[src/rtl/delay_tap_ctrl.sv]
// rtl/delay_tap_ctrl.sv - selects one of four delay-line taps and gates the output until the new line has flushed
module delay_tap_ctrl #(
  parameter int DEPTH0 = 30,
  parameter int DEPTH1 = 45,
  parameter int DEPTH2 = 60,
  parameter int DEPTH3 = 90,
  parameter int CNT_W  = 7
) (
  input  logic             clk,
  input  logic             rst_n,
  input  logic             ena,
  input  logic             sel_req_valid,
  input  logic [7:0]       sel_req,
  output logic             sel_ready,
  output logic [1:0]       tap_sel,
  output logic             mute,
  output logic             out_valid,
  output logic             sel_err,
  output logic [CNT_W-1:0] fill_cnt,
  output logic [7:0]       switch_cnt
);

  typedef enum logic {FILL, RUN} state_e;

  state_e           state_q, state_d;
  logic [1:0]       tap_q, tap_d;
  logic [CNT_W-1:0] fill_q, fill_d;
  logic             valid_q, valid_d;
  logic             err_q, err_d;
  logic [7:0]       sw_q, sw_d;

  logic [CNT_W-1:0] depth;
  logic             accept;
  logic             legal;
  logic             change;

  always_comb begin
    case (tap_q)
      2'd0:    depth = CNT_W'(DEPTH0);
      2'd1:    depth = CNT_W'(DEPTH1);
      2'd2:    depth = CNT_W'(DEPTH2);
      default: depth = CNT_W'(DEPTH3);
    endcase
  end

  assign accept = sel_req_valid & ena;
  assign legal  = (sel_req < 8'd4);
  assign change = accept & legal & (sel_req[1:0] != tap_q);

  // A legal tap change outranks a fill completing in the same cycle.
  always_comb begin
    state_d = state_q;
    tap_d   = tap_q;
    fill_d  = fill_q;
    valid_d = valid_q;
    sw_d    = sw_q;
    err_d   = accept & ~legal;
    if (change) begin
      state_d = FILL;
      tap_d   = sel_req[1:0];
      fill_d  = '0;
      valid_d = 1'b0;
      sw_d    = sw_q + 8'd1;
    end else if (ena && state_q == FILL) begin
      if (fill_q == depth - CNT_W'(1)) begin
        state_d = RUN;
        fill_d  = depth;
        valid_d = 1'b1;
      end else begin
        fill_d = fill_q + CNT_W'(1);
      end
    end
  end

  always_ff @(posedge clk or negedge rst_n) begin
    if (!rst_n) begin
      state_q <= FILL;
      tap_q   <= 2'd0;
      fill_q  <= '0;
      valid_q <= 1'b0;
      err_q   <= 1'b0;
      sw_q    <= 8'd0;
    end else begin
      state_q <= state_d;
      tap_q   <= tap_d;
      fill_q  <= fill_d;
      valid_q <= valid_d;
      err_q   <= err_d;
      sw_q    <= sw_d;
    end
  end

  assign sel_ready  = ena;
  assign tap_sel    = tap_q;
  assign out_valid  = valid_q;
  assign sel_err    = err_q;
  assign fill_cnt   = fill_q;
  assign switch_cnt = sw_q;
  assign mute       = ~valid_q | ~ena;

endmodule

[config.mk]
export PLATFORM = asap7
export DESIGN_NAME = delay_tap_ctrl
export DESIGN_NICKNAME = d
export VERILOG_FILES = /design/src/rtl/delay_tap_ctrl.sv
export SDC_FILE = /design/constraint.sdc
export NUM_CORES = 1
export LEC_CHECK = 0
export ABC_CLOCK_PERIOD_IN_PS = 420
export BUFFER_PORTS_ARGS = -buffer_cell BUFx2_ASAP7_75t_R
export CAP_MARGIN = 10
export CORE_MARGIN = 1
export CORE_UTILIZATION = 40
export CORNER = BC
export CTS_CLUSTER_DIAMETER = 40
export CTS_CLUSTER_SIZE = 10
export DETAILED_ROUTE_END_ITERATION = 8
export GPL_ROUTABILITY_DRIVEN = 0
export PLACE_DENSITY = 0.73
export SYNTH_ARGS = -nofsm -noshare
export SYNTH_HDL_FRONTEND = slang
export SYNTH_SLANG_ARGS = --single-unit
[constraint.sdc]
# times in ps, capacitances in fF
create_clock -name clk -period 420 [get_ports clk]
set_input_delay 126 -clock clk [delete_from_list [all_inputs] [get_ports clk]]
set_output_delay 126 -clock clk [all_outputs]
set_load 1 [all_outputs]
# ---- After elaboration in Yosys (flattened, before gate mapping)
# Cells that the tools add are included.
dict set report word_totals {
  register_bits 19
  wordCells 33
}
dict set report classes {
  add_sub_neg 3
  magnitude_cmp 1
  n_eq_ne 4
  muxes 7
  bitwise_logic 8
  reduce_logical 5
}
# op count
set op_table {}
lappend op_table {{two-way mux 7 bit} 3}
lappend op_table {{one-hot mux 7 bit (3 select lines)} 1}
lappend op_table {{adder 8 x 1 -> 8 bit, second input constant} 1}
lappend op_table {{< comparator 8 x 3 -> 1 bit, second input constant} 1}
lappend op_table {{adder 7 x 1 -> 7 bit, second input constant} 1}
lappend op_table {{equality test 7 bit} 1}
lappend op_table {{subtractor 7 x 1 -> 7 bit, second input constant} 1}
lappend op_table {{bitwise AND 1 bit} 4}
lappend op_table {{nonzero test 2 bit} 2}
lappend op_table {{two-way mux 1 bit} 3}
lappend op_table {{inverter 1 bit} 3}
lappend op_table {{equality test 2 x 1 -> 1 bit, second input constant} 1}
lappend op_table {{equality test 2 bit, second input constant} 1}
lappend op_table {{logical NOT 2 bit} 1}
lappend op_table {{inequality test 2 bit} 1}
lappend op_table {{AND reduction 2 bit} 1}
lappend op_table {{logical AND 1 bit} 1}
lappend op_table {{OR 1 bit} 1}

# ---- Longest topological paths before layout
# Gate-level depths: netlist of run 1.
dict set report logic_depth {
  depth_word 7
  ltp_mapped 5
  depth_no_buf 4
}

# ---- Worst setup path after synthesis of run 1
# No wires, ideal clock.
dict set report synth_timing {
  path_kind {input port to output port}
  start {in ena}
  end {out sel_ready}
  arrival_time_ps 137.1
  required_ps 294.0
  path_slack_ps 156.9
  cell_stages 1
  cell_sequence {BUFx2}
}
# item line_no
set synth_lines {}
lappend synth_lines {{start: declaration} 11} ;# input logic ena,
lappend synth_lines {{end: declaration} 14} ;# output logic sel_ready,
# No word-level cell between the ends.

# ---- Worst setup path after layout of run 1
dict set report layout_timing {
  start {in ena}
  end {out mute}
}
dict set report layout_via {
  elab_chain_cells 2
}
# item line_no
set layout_rtl {}
lappend layout_rtl {{inverter 1 bit} 99} ;# assign mute = ~valid_q | ~ena;
lappend layout_rtl {{OR 1 bit} 99}
lappend layout_rtl {{end: declaration} 16} ;# output logic mute,
# No other way between the ends.

==> results.py, run 1 <==
metrics = {
    "logic_synthesis": {
        "synthesis.instances": 112,
        "synth_cell_types": 24,
        "seq_area_frac_synth": 0.4434,
        "yosysTopAreaCell": "DFFASRHQNx1",
        "synth-seq-cells": 19,
        "yosys-top-cells-area": "DFFASRHQNx1 44%, XNOR2x2 9.9%, OR4x1 6.3%",
        "synth_common_cells": "20 x INVx1, 19 x DFFASRHQNx1, 10 x OR4x1, 10 x XNOR2x2, 9 x OR3x1",
        "post_synth.cell_area_avg_um2": 0.1450,
        "yosysTopAreaCellShare": 0.4434,
        "synth_flop_cell": "DFFASRHQNx1",
        "synth_most_common_cell": "INVx1",
        "async_flop_share": 1.000,
        "synth_area_um2": 16.24,
        "yosys_warnings": 1,
    },
    "layout": {
        "syn_to_final_growth_pct": 27.02,
        "instances_no_fill": 208,
        "fin_nets": 175,
        "final_util": 0.5258,
        "antenna_cells": 0,
        "drive_gt1_frac": 0.3580,
    },
    "timing": {
        "period_needed_ps": 291.7,
        "finalMaxSlewViolations": 0,
        "slew_headroom": 0.8019,
        "finClkSkew_ps": 2.732,
        "hold_ws_ps": 47.04,
        "finalSetupViolCount": 0,
        "worst_pin_slew_ps": 63.40,
        "hold_viol_final": 0,
        "rsz0062_at_grt": "no",
        "fin_crit_sh": 0.6946,
        "fmax_mhz": 3428,
        "finalSetupTns_ps": 0,
    },
    "route": {
        "wl_per_cell_um": 1.438,
        "drtAntennaViolNets": 0,
        "drt-initial-drc-count": 33,
        "routed_wl_um": 299,
        "routed_via_density": 5.505,
        "drt-pass1-iter-count": 2,
        "vias": 1145,
        "remaining_drc_errors": 0,
    },
    "grt": {
        "grt_pass1_wl_um": 488,
        "track_usage": 0.05572,
        "grt_max_degree": 20,
        "globalRouteOverflowTotal": 0,
        "grt_pass1_vias": 1082,
    },
    "clock_tree": {
        "cts_buffers": 3,
        "cts_tree": "done",
        "clock-root-buffer": "BUFx2",
        "htreeDepth": 1,
        "cts-hold-fix-buffers": 0,
        "clockBufferDepth": 2,
        "cts.sinks": 19,
        "clk_latency_ps": 33,
        "clkTransAtPathRegs_ps": 24,
        "postCtsSetupRepairBufs": 0,
        "post_cts_resized": 0,
    },
    "critical_path": {
        "rr_startpoint": "tap_sel[1]",
        "r2r_setup_slack_ps": 241,
        "crit_path_start_kind": "input port",
        "worstPathMaxFanout": 5,
        "endpoint_kind": "primary output",
        "worstPathRequired_ps": 294,
        "r2r_cells": 4,
        "r2r-end": "out_valid",
        "crit_type": "input port to primary output",
        "crit_arrival_ps": 166,
    },
    "die": {
        "core_um2": 39.23,
        "die_area_um2": 70.09,
        "num_rows": 23,
        "start_util": 0.4140,
        "fp.dieH_um": 8.372,
        "fp.dieW_um": 8.372,
        "io_pins": 33,
    },
    "place": {
        "dpl.cell_count": 204,
        "dp_hpwl_um": 234.5,
        "port_buffers": 32,
    },
    "power_and_ir_drop": {
        "pwr-share-seq": 0.424,
        "pwr-share-comb": 0.441,
        "p_leak_nw": 10.39,
        "swShare": 0.3774,
        "ir_drop_mv": 3.709,
        "clkPwrFrac": 0.135,
        "p_switching_mw": 0.09338,
        "total_power_mw": 0.2474,
        "intPower_mw": 0.1540,
        "powerDensity_nw_per_um2": 11990,
    },
    "worst_hold_path": {
        "hp-class": "flip-flop to flip-flop",
        "min_path_cells": 2,
        "hp-start": "switch_cnt[3]",
        "hold_end": "switch_cnt[3]",
    },
    "outcome": {
        "status": "complete, no violations",
    },
    "flow_run": {
        "maxCapViolCount": 0,
    },
}
==> area by class of cell <==
cell class	instances	area (µm²)
Fill cell	219	18.60
Multi-Input combinational cell	68	7.757
Sequential cell	19	7.203
Timing Repair Buffer	32	2.333
Tap cell	46	1.341
Inverter	20	0.8748
Tie cell	19	0.8311
Clock buffer	4	0.2916
==> stage by stage <==
step / instance area [µm²] / setup WS (ps)
finish: 20.63 / 128.3
global placement: 20.34 / 128.6
global route: 20.63 / 125.7
floorplan: 17.03 / 156.9
CTS: 20.63 / 127.9
detailed placement: 20.34 / 127.9
==> power by group through the flow <==
stage	combinational, mW	clock (mW)	sequential [mW]
after floorplan	0.0892	0	0.0982
after CTS	0.110	0.0341	0.105
final	0.109	0.0333	0.105
after global routing	0.114	0.0358	0.107
after global placement	0.109	0	0.106
after detailed placement	0.109	0	0.107
==> cells in the final DEF, fill, tap and decap left out, types with 2 or more instances in the layout <==
master       count
INVx1           20
NAND2x1          6
OR5x1            3
AND4x1           3
OR4x1           10
XNOR2x2         10
OR3x1            9
XNOR2x1          2
DFFASRHQNx1     19
TIEHIx1         19
AND3x1           7
AND2x2           4
OA21x2           2
OAI21x1          2
XOR2x2           3
BUFx2           36
==> per-layer routing <==
metal,wire length (µm),GRT usage,vias to the layer above,part of all wire
M4,27,0.01512,18,0.090
M1,-,-,455,-
M7,0,0,-,0
M5,19,0.03431,0,0.064
M2,118,0.1260,608,0.39
M3,133,0.1011,64,0.44
M6,0,0,0,0
==> registers in the layout, summed over array words and instances (netlist names) <==
| signal | cells |
|---|---|
| switch_cnt | 8 |
| out_valid | 1 |
| sel_err | 1 |
| fill_cnt | 7 |
| tap_sel | 2 |
==> logic make-up after synthesis <==
family,synth area share
AOI/OAI and AO/OA,0.07361
xor gates and xnor gates,0.1499
buffers and inverters,0.07630
DFF,0.4434
other,0.002693
and+or+nand+nor,0.2540
==> how the worst max path moves through the flow <==
stage          start         to  depth (start not counted)  slack, ps
3_5_place_dp     ena       mute                          3        128
4_1_cts          ena       mute                          3        128
3_3_place_gp     ena       mute                          3        129
6_report         ena       mute                          3        128
5_1_grt          ena       mute                          3        126
2_1_floorplan    ena  sel_ready                          1        157
==> critical path: stages <==
cell	delay [ps]
BUFx2	16
NAND2x1	9
BUFx2	14
Power figures use the tool's default switching activity.
==> run 2: changes to the inputs <==
--- a/config.mk
+++ b/config.mk
@@ -5,7 +5,7 @@
 export SDC_FILE = /design/constraint.sdc
 export NUM_CORES = 1
 export LEC_CHECK = 0
-export ABC_CLOCK_PERIOD_IN_PS = 420
+export ABC_CLOCK_PERIOD_IN_PS = 240
 export BUFFER_PORTS_ARGS = -buffer_cell BUFx2_ASAP7_75t_R
 export CAP_MARGIN = 10
 export CORE_MARGIN = 1
@@ -15,7 +15,7 @@
 export CTS_CLUSTER_SIZE = 10
 export DETAILED_ROUTE_END_ITERATION = 8
 export GPL_ROUTABILITY_DRIVEN = 0
-export PLACE_DENSITY = 0.73
+export PLACE_DENSITY = 0.76
 export SYNTH_ARGS = -nofsm -noshare
 export SYNTH_HDL_FRONTEND = slang
 export SYNTH_SLANG_ARGS = --single-unit
==> constraint.sdc (replaced) <==
# times in ps, capacitances in fF
create_clock -name clk -period 240 [get_ports clk]
set_input_delay 72 -clock clk [delete_from_list [all_inputs] [get_ports clk]]
set_output_delay 72 -clock clk [all_outputs]
set_load 1 [all_outputs]
==> run 2 against run 1 <==
Critical path depth decreased by 1. Clock power up 150%. Global-route usage about the same. Utilization up 0.41 points. Register-to-register slack worse by 180 ps. Clock skew is 0.35 ps lower. Die area unchanged. Critical path type is now flip-flop to primary output. Via count grew 3.0%. Combinational power is 75% higher. Setup slack lost 100 ps.
==> results.py, run 2 (synthesis results as in run 1) <==
metrics = {
    "timing": {
        "fin_crit_sh": 0.8825,
        "rsz0062_at_grt": "no",
        "finalSetupTns_ps": 0,
        "fmax_mhz": 4722,
        "slew_headroom": 0.8125,
        "worst_pin_slew_ps": 60.00,
        "finalSetupViolCount": 0,
        "period_needed_ps": 211.8,
        "hold_viol_final": 0,
        "finClkSkew_ps": 2.383,
        "finalMaxSlewViolations": 0,
        "setup_slack_ps": 28.20,
    },
    "grt": {
        "grt_max_degree": 20,
        "grt_pass1_wl_um": 499,
        "track_usage": 0.05582,
        "globalRouteOverflowTotal": 0,
        "grt_pass1_vias": 1145,
    },
    "layout": {
        "instances_no_fill": 208,
        "final_common_cell": "BUFx2",
        "layout_common_cells": "35 x BUFx2, 20 x INVx1, 19 x DFFASRHQNx1, 19 x TIEHIx1",
        "largest_reg_flops": 8,
        "multi_input_area_um2": 7.757,
        "fillers": 210,
        "syn_to_final_growth_pct": 28.01,
        "seq_area_um2": 7.203,
        "drive_gt1_frac": 0.3580,
        "fin_nets": 175,
        "antenna_cells": 0,
    },
    "worst_hold_path": {
        "hp-class": "input port to async pin",
    },
    "route": {
        "vias": 1179,
        "m4_wirelength_um": 29,
        "drt-pass1-iter-count": 2,
        "routed_wl_um": 293,
        "routed_via_density": 5.668,
        "wl_m3_um": 136,
        "wl_m2_um": 108,
        "wl_per_cell_um": 1.409,
        "drt-initial-drc-count": 34,
        "remaining_drc_errors": 0,
        "drtAntennaViolNets": 0,
    },
    "clock_tree": {
        "htreeDepth": 1,
        "clockBufferDepth": 2,
        "clkTransAtPathRegs_ps": 25,
        "cts_buffers": 3,
        "cts_tree": "done",
        "postCtsSetupRepairBufs": 0,
        "clock-root-buffer": "BUFx2",
        "clk_latency_ps": 34,
        "post_cts_resized": 0,
        "cts.sinks": 19,
        "cts-hold-fix-buffers": 0,
    },
    "critical_path": {
        "rr_startpoint": "switch_cnt[0]",
        "r2r_cells": 4,
        "r2r_setup_slack_ps": 58,
        "crit_type": "flip-flop to primary output",
        "crit_path_start_kind": "flip-flop",
        "crit_arrival_ps": 140,
        "endpoint_kind": "primary output",
        "worstPathRequired_ps": 168,
        "worstPathMaxFanout": 6,
        "r2r-end": "switch_cnt[7]",
    },
    "power_and_ir_drop": {
        "swShare": 0.3612,
        "pwr-share-comb": 0.418,
        "powerDensity_nw_per_um2": 22010,
        "p_switching_mw": 0.1653,
        "total_power_mw": 0.4576,
        "p_leak_nw": 10.57,
        "ir_drop_mv": 6.955,
        "pwr-share-seq": 0.400,
        "intPower_mw": 0.2923,
        "clkPwrFrac": 0.182,
    },
    "place": {
        "dpl.cell_count": 204,
        "pre_cts_ws_ps": 12.09,
        "dp_hpwl_um": 234.2,
        "port_buffers": 32,
    },
    "outcome": {
        "status": "complete, no violations",
    },
    "die": {
        "fp.dieW_um": 8.372,
        "start_util": 0.4140,
        "num_rows": 23,
        "die_area_um2": 70.09,
        "core_um2": 39.23,
        "fp.dieH_um": 8.372,
        "io_pins": 33,
    },
    "flow_run": {
        "maxCapViolCount": 0,
    },
}
[run 2: cell count changes in the layout (fill, tap and decap cells not counted)]
cell / before / now
BUFx2: 36 / 35
BUFx12: 0 / 1
[run 2: per-layer routing]
metal / GRT usage / share of wire / vias to the layer above
M5: 0.03304 / 0.065 / 0
M1: - / - / 454
M3: 0.1067 / 0.46 / 76
M4: 0.01633 / 0.099 / 19
M2: 0.1198 / 0.37 / 630
M6: 0 / 0 / 0
M7: 0 / 0 / -
[run 2: cell type report]
type,instances,area share
flip-flops and latches,19,0.3464
well taps,46,0.06452
multi-input cells,68,0.3731
tie cells,19,0.03997
inverters,20,0.04208
clock buffers,4,0.02174
repair buffers,32,0.1122
[run 2: power by group through the flow]
stage / combinational (mW) / sequential, mW / clock [mW]
2_1_floorplan: 0.156 / 0.172 / 0
3_3_place_gp: 0.190 / 0.186 / 0
3_5_place_dp: 0.193 / 0.187 / 0
4_1_cts: 0.193 / 0.183 / 0.0846
5_1_grt: 0.201 / 0.188 / 0.0874
6_report: 0.191 / 0.183 / 0.0832
[run 2: worst max-delay path by stage]
stage               slack (ps)       endpoint  cells after the start   startpoint
floorplan                   32  switch_cnt[3]                      5   sel_req[5]
global placement            15  switch_cnt[3]                      5   sel_req[5]
detailed placement          12  switch_cnt[3]                      5   sel_req[5]
CTS                         27    fill_cnt[0]                      2  fill_cnt[0]
global route                21    fill_cnt[0]                      2  fill_cnt[0]
finish                      28    fill_cnt[0]                      2  fill_cnt[0]
[run 2: per-stage QoR]
| step | cell area [µm²] | util | hold WS, ps |
|---|---|---|---|
| CTS | 20.79 | 0.5299 | 42.51 |
| floorplan | 17.03 | - | 45.74 |
| finish | 20.79 | 0.5299 | 42.10 |
| detailed placement | 20.34 | 0.5184 | 47.47 |
| global placement | 20.34 | 0.5184 | 46.19 |
| global route | 20.79 | 0.5299 | 41.39 |
[run 2: critical path: stages, from the launching register on]
cell	delay, ps
DFFASRHQNx1	59
INVx1	26
BUFx2	20
